`config.mk`:
```
export PLATFORM = ihp-sg13g2
export DESIGN_NAME = cmov_select_stage
export DESIGN_NICKNAME = d
export VERILOG_FILES = /design/src/rtl/cmov_select_stage.sv
export SDC_FILE = /design/constraint.sdc
export NUM_CORES = 1
export LEC_CHECK = 0
export BUFFER_PORTS_ARGS = -buffer_cell sg13g2_buf_4
export CAP_MARGIN = 20
export CORE_AREA = 18 18 198 201
export CTS_CLUSTER_SIZE = 7
export DETAILED_ROUTE_END_ITERATION = 7
export DIE_AREA = 0 0 216 219
export GPL_ROUTABILITY_DRIVEN = 0
export PLACE_DENSITY_LB_ADDON = 0.25
export SLEW_MARGIN = 15
export SYNTH_ARGS = -nofsm -noshare
export SYNTH_HDL_FRONTEND = slang
export SYNTH_SLANG_ARGS = --single-unit
```
`constraint.sdc`:
```
create_clock -name clk -period 4.4 [get_ports clk]
set_clock_uncertainty 0.1 [all_clocks]
set_input_delay 0.66 -clock clk [delete_from_list [all_inputs] [get_ports clk]]
set_output_delay 0.66 -clock clk [all_outputs]
set_load 0.02 [all_outputs]
```
`src/rtl/cmov_select_stage.sv`:
```
// cmov_select_stage
// Registered conditional-move operand selector for the execute stage. Each
// accepted instruction either forwards its ALU operands or replaces them with
// a signed/unsigned min/max of rs/rt. Reduction ops (RMIN/RMAX) fold a running
// min/max across several instructions and emit one result on the last beat.
//
// Ports:
//   clk, rst_n              clock, synchronous active-low reset
//   in_valid / in_ready     input handshake
//   op                      op[3] signed compare; op[2:0] PASS/MIN/MAX/RMIN/RMAX
//   red_last                final beat of a reduction (RMIN/RMAX only)
//   rs_val, rt_val          compare operands
//   aluip1, aluip2          pass-through ALU operands
//   out_valid / out_ready   output handshake (one register stage)
//   aluip_fin1, aluip_fin2  final ALU operands / result
//   red_count               beats in the emitted reduction, 0 otherwise
//   red_discard             one-cycle pulse when a live accumulator is dropped
module cmov_select_stage #(
  parameter int WIDTH = 32,
  parameter int CNT_W = 8
) (
  input  logic             clk,
  input  logic             rst_n,
  input  logic             in_valid,
  output logic             in_ready,
  input  logic [3:0]       op,
  input  logic             red_last,
  input  logic [WIDTH-1:0] rs_val,
  input  logic [WIDTH-1:0] rt_val,
  input  logic [WIDTH-1:0] aluip1,
  input  logic [WIDTH-1:0] aluip2,
  output logic             out_valid,
  input  logic             out_ready,
  output logic [WIDTH-1:0] aluip_fin1,
  output logic [WIDTH-1:0] aluip_fin2,
  output logic [CNT_W-1:0] red_count,
  output logic             red_discard
);

  function automatic logic less_than(input logic [WIDTH-1:0] a,
                                     input logic [WIDTH-1:0] b,
                                     input logic             sgn);
    if (sgn) less_than = ($signed(a) < $signed(b));
    else     less_than = (a < b);
  endfunction

  // Ties keep the first operand (rs for a fresh beat, acc for a fold).
  function automatic logic [WIDTH-1:0] sel_minmax(input logic [WIDTH-1:0] a,
                                                  input logic [WIDTH-1:0] b,
                                                  input logic             is_max,
                                                  input logic             sgn);
    if (is_max) sel_minmax = less_than(a, b, sgn) ? b : a;
    else        sel_minmax = less_than(b, a, sgn) ? b : a;
  endfunction

  function automatic logic [CNT_W-1:0] sat_inc(input logic [CNT_W-1:0] c);
    sat_inc = (c == {CNT_W{1'b1}}) ? c : c + CNT_W'(1);
  endfunction

  logic             out_valid_q, out_valid_d;
  logic [WIDTH-1:0] fin1_q, fin1_d;
  logic [WIDTH-1:0] fin2_q, fin2_d;
  logic [CNT_W-1:0] cnt_out_q, cnt_out_d;
  logic             discard_q, discard_d;
  logic [WIDTH-1:0] acc_q, acc_d;
  logic             acc_active_q, acc_active_d;
  logic             acc_max_q, acc_max_d;
  logic             acc_sgn_q, acc_sgn_d;
  logic [CNT_W-1:0] acc_cnt_q, acc_cnt_d;

  logic [2:0]       code;
  logic             sgn, is_mm, is_red, kind_max;
  logic             mismatch, restart, accept;
  logic [WIDTH-1:0] beat_val, red_val;
  logic [CNT_W-1:0] red_cnt;

  assign in_ready    = rst_n && (!out_valid_q || out_ready);
  assign accept      = in_valid && in_ready;
  assign out_valid   = out_valid_q;
  assign aluip_fin1  = fin1_q;
  assign aluip_fin2  = fin2_q;
  assign red_count   = cnt_out_q;
  assign red_discard = discard_q;

  always_comb begin
    code     = op[2:0];
    sgn      = op[3];
    is_mm    = (code == 3'd1) || (code == 3'd2);
    is_red   = (code == 3'd3) || (code == 3'd4);
    kind_max = (code == 3'd2) || (code == 3'd4);
    beat_val = sel_minmax(rs_val, rt_val, kind_max, sgn);
    // A reduction beat of a different kind throws away the live accumulator.
    mismatch = is_red && acc_active_q &&
               ((kind_max != acc_max_q) || (sgn != acc_sgn_q));
    restart  = !acc_active_q || mismatch;
    red_val  = restart ? beat_val : sel_minmax(acc_q, beat_val, acc_max_q, acc_sgn_q);
    red_cnt  = restart ? CNT_W'(1) : sat_inc(acc_cnt_q);
  end

  always_comb begin
    out_valid_d  = out_valid_q && !out_ready;
    fin1_d       = fin1_q;
    fin2_d       = fin2_q;
    cnt_out_d    = cnt_out_q;
    discard_d    = 1'b0;
    acc_d        = acc_q;
    acc_active_d = acc_active_q;
    acc_max_d    = acc_max_q;
    acc_sgn_d    = acc_sgn_q;
    acc_cnt_d    = acc_cnt_q;
    if (accept) begin
      if (is_red) begin
        discard_d = mismatch;
        if (red_last) begin
          out_valid_d  = 1'b1;
          fin1_d       = red_val;
          fin2_d       = '0;
          cnt_out_d    = red_cnt;
          acc_active_d = 1'b0;
          acc_d        = '0;
          acc_cnt_d    = '0;
        end else begin
          // Non-last beats only update the accumulator; no result is produced.
          acc_active_d = 1'b1;
          acc_d        = red_val;
          acc_cnt_d    = red_cnt;
          acc_max_d    = kind_max;
          acc_sgn_d    = sgn;
        end
      end else if (is_mm) begin
        out_valid_d = 1'b1;
        fin1_d      = beat_val;
        fin2_d      = '0;
        cnt_out_d   = '0;
      end else begin
        out_valid_d = 1'b1;
        fin1_d      = aluip1;
        fin2_d      = aluip2;
        cnt_out_d   = '0;
      end
    end
  end

  // Output / accumulator register stage
  always_ff @(posedge clk) begin
    if (!rst_n) begin
      out_valid_q  <= 1'b0;
      fin1_q       <= '0;
      fin2_q       <= '0;
      cnt_out_q    <= '0;
      discard_q    <= 1'b0;
      acc_q        <= '0;
      acc_active_q <= 1'b0;
      acc_max_q    <= 1'b0;
      acc_sgn_q    <= 1'b0;
      acc_cnt_q    <= '0;
    end else begin
      out_valid_q  <= out_valid_d;
      fin1_q       <= fin1_d;
      fin2_q       <= fin2_d;
      cnt_out_q    <= cnt_out_d;
      discard_q    <= discard_d;
      acc_q        <= acc_d;
      acc_active_q <= acc_active_d;
      acc_max_q    <= acc_max_d;
      acc_sgn_q    <= acc_sgn_d;
      acc_cnt_q    <= acc_cnt_d;
    end
  end

endmodule

```
==> results.yml <==
power:
  clkPwrFrac_pct: 40.4
  power_density_mw_per_mm2: 157
  seqPwrFrac_pct: 40.5
  leakage_nw: 708
  switching_share_pct: 22.4
  switching_power_uw: 848
  peakVddDrop_v: 0.00265
  internal_power_mw: 2.93
  comb_power_share_pct: 19.1
drt:
  drt_wl_total_mm: 49.2
  wl_per_cell_um: 26.7
  drtIter0Drc: 809
  wl_metal3_mm: 22.4
  antenna_left: 0
  drc: 0
  metal2_length_mm: 23.7
  metal4_length_mm: 3.01
  vias: 11200
  firstDrtPassIters: 5
  vias_per_cell: 6.10
timing:
  finalSetupTns_ns: 0
  finalCriticalPeriod_ns: 4.27
  finalSetupViolCount: 0
  slew_viol_final: 0
  fin_hold_ws_ns: 0.195
  drv_fanout: 1
  hold_violations: 0
  max_slew_margin_pct: 79.5
  max_clock_freq_ghz: 0.234
  tightest_slew_ns: 0.515
  fin_crit_sh_pct: 97.0
setup_path:
  end_kind: "register"
  cp-start-kind: "input port"
  cp.required_ns: 4.55
  slowest_stage: "a221oi_1"
  critPathMaxFanout: 8
  path_class: "in2reg"
  cp_top_family: "compound AO/OA/AOI/OAI gates"
  critical_path.max_stage_delay_ns: 0.25
  critPathArrivalTime_ns: 4.42
  cp_num_buf_inv: 10
clock_network:
  cts_tree: "built"
  path_clk_slew_ns: 0.02
  clkSinkCount: 117
  clock_latency_ns: 0.38
  cts_made_buffers: 49
  clockBufferDepth: 3
  cts-root-buf: "buf_8"
  h-tree-depth: 5
grt:
  grt.overflow.total: 0
  antenna_found_initial: 0
  grt_max_degree: 17
  grt_use_total_pct: 13.5
  grt_pass1_vias: 11000
  grt_pass1_wl_mm: 75.5
floorplanning:
  chipWidth_um: 216
  io_pins: 212
  placement_rows: 48
  dieArea_mm2: 0.0473
  tap_cells: 0
  core_area_mm2: 0.0326
  fp.dieH_um: 219
  initial_core_util_pct: 54.0
yosys:
  synth_compound_area_share_pct: 21.0
  synth_cell_types: 34
  synth_flop_cell: "dfrbpq_1"
  seq_area_frac_synth_pct: 32.6
  yosys_register_bits: 117
  synth.cell_area_mm2: 0.0176
  synthMuxAreaShare_pct: 7.02
  synth_comb_area_leader: "simple AND/OR/NAND/NOR gates"
  synthCells: 1309
  synthXorXnorAreaFrac_pct: 3.63
  synth_simple_gate_area_share_pct: 25.9
  avgSynthCellArea_um2: 13.4
  ys_warn_count: 1
final_layout:
  area_growth_pct: 36.8
  fin_util_pct: 73.8
  seq_area_mm2: 0.00573
  layout-drive-gt1-share_pct: 16.7
  n_fill_cell: 1538
  fin_nets: 1970
  multi_input_area_mm2: 0.0101
  diodes: 0
place:
  portBuffers: 211
  dpl.hpwl_mm: 39.9
hold_path:
  worstHoldPathType: "reg2reg"
run_status:
  violations: "fanout limit"
  outcome: "finished with violations"
run:
  drv_cap: 0
## what timing repair did
item / in CTS / in global routing
hold buffers: 0 / 0
setup endpoints to repair: 0 / 42
resized for setup: 0 / 7
setup buffers: 0 / 10
## cell usage after synthesis, types with 19 or more instances
master | n | area, µm²
o21ai_1 | 124 | 1120
a21oi_1 | 117 | 1060
dfrbpq_1 | 117 | 5730
nor2_1 | 112 | 813
inv_1 | 106 | 577
nand2_1 | 97 | 704
buf_1 | 76 | 552
mux2_1 | 68 | 1230
nand3_1 | 60 | 544
nand2b_1 | 49 | 445
a22oi_1 | 44 | 477
a221oi_1 | 41 | 595
nor2b_1 | 41 | 372
a21o_1 | 34 | 432
xnor2_1 | 32 | 464
nand4_1 | 28 | 305
or2_1 | 27 | 245
nor3_1 | 19 | 172
## worst min-delay path, stage by stage, from the launching register on
cell and delay [ns]:
dfrbpq_1 0.18, nand2_1 0.03, a21oi_1 0.05
## routing by layer
layer | vias up | part of all wire [%] | track usage (%)
Metal5 | - | 0.12 | 0
Metal3 | 498 | 46 | 21.9
Metal4 | 7 | 6.1 | 0.272
Metal2 | 5119 | 48 | 33.4
Metal1 | 5603 | - | -
## state kept, by name, summed over array words and instances, names as in the netlist
signal	flops
out_valid	1
acc_sgn_q	1
acc_active_q	1
acc_cnt_q	8
aluip_fin2	32
red_discard	1
acc_max_q	1
red_count	8
acc_q	32
aluip_fin1	32
## cells in the final DEF, fill, tap and decap left out
cell | synthesis | final
buf_1 | 76 | 213
nand3_1 | 60 | 60
a21oi_1 | 117 | 117
buf_8 | 10 | 47
tiehi | 1 | 117
nand2b_1 | 49 | 49
nor3_2 | 2 | 2
or4_1 | 5 | 5
a22oi_1 | 44 | 44
and2_1 | 13 | 13
nand4_1 | 28 | 28
nor2_1 | 112 | 112
buf_16 | 5 | 16
nor4_2 | 5 | 7
nand3b_1 | 10 | 10
and3_1 | 5 | 5
o21ai_1 | 124 | 124
or2_1 | 27 | 27
xor2_1 | 12 | 12
buf_4 | 3 | 220
nor2b_1 | 41 | 41
xnor2_1 | 32 | 32
or3_1 | 17 | 17
nand2_1 | 97 | 97
nand2_2 | 1 | 1
inv_1 | 106 | 117
mux2_1 | 68 | 68
a221oi_1 | 41 | 41
nor4_1 | 17 | 15
nor3_1 | 19 | 19
a21o_1 | 34 | 34
and4_1 | 1 | 1
dfrbpq_1 | 117 | 117
buf_2 | 10 | 14
## layout make-up
type	instances	area share (%)
Inverter	106	2.40
Multi-Input combinational cell	981	42.1
Sequential cell	117	23.8
Timing Repair Buffer	461	21.6
Tie cell	117	3.53
Clock inverter	11	0.249
Clock buffer	49	6.25
## cells by family after synthesis
| family | after synthesis |
|---|---|
| muxes | 68 |
| xor gates and xnor gates | 44 |
| DFF | 117 |
| buffers and inverters | 210 |
| and+or+nand+nor | 509 |
| other | 1 |
| AOI/OAI and AO/OA | 360 |
## power by group through the flow
stage	logic (mW)	clock network, mW	registers [mW]
after floorplan	0.400	0	1.55
after global placement	0.682	0	1.54
after detailed placement	0.699	0	1.54
after CTS	0.705	1.53	1.53
after global routing	0.781	1.59	1.53
final	0.723	1.53	1.53
## metrics by stage
step / instance area (µm²) / setup slack, ns / power [mW] / std cells
floorplan: 18400 / 0.358 / 1.95 / 1425
global placement: 22400 / -0.0935 / 2.22 / 1772
detailed placement: 22400 / -0.220 / 2.24 / 1772
CTS: 23900 / 0.150 / 3.76 / 1832
global route: 24100 / -0.0231 / 3.91 / 1842
finish: 24100 / 0.133 / 3.78 / 1842
## final timing paths
| check | endpoint | cells after the start | startpoint | slack (ns) |
|---|---|---|---|---|
| worst min-delay path | aluip_fin2[25]$_SDFFE_PN0P_ | 2 | aluip_fin2[25]$_SDFFE_PN0P_ | 0.20 |
| worst min register to register | aluip_fin2[25]$_SDFFE_PN0P_ | 2 | aluip_fin2[25]$_SDFFE_PN0P_ | 0.20 |
| worst max-delay path | aluip_fin1[2]$_SDFFE_PN0P_ | 28 | rt_val[30] | 0.13 |
| worst max register to register | aluip_fin1[2]$_SDFFE_PN0P_ | 19 | acc_q[24]$_SDFFE_PN0P_ | 1.59 |
Power figures use the tool's default switching activity.
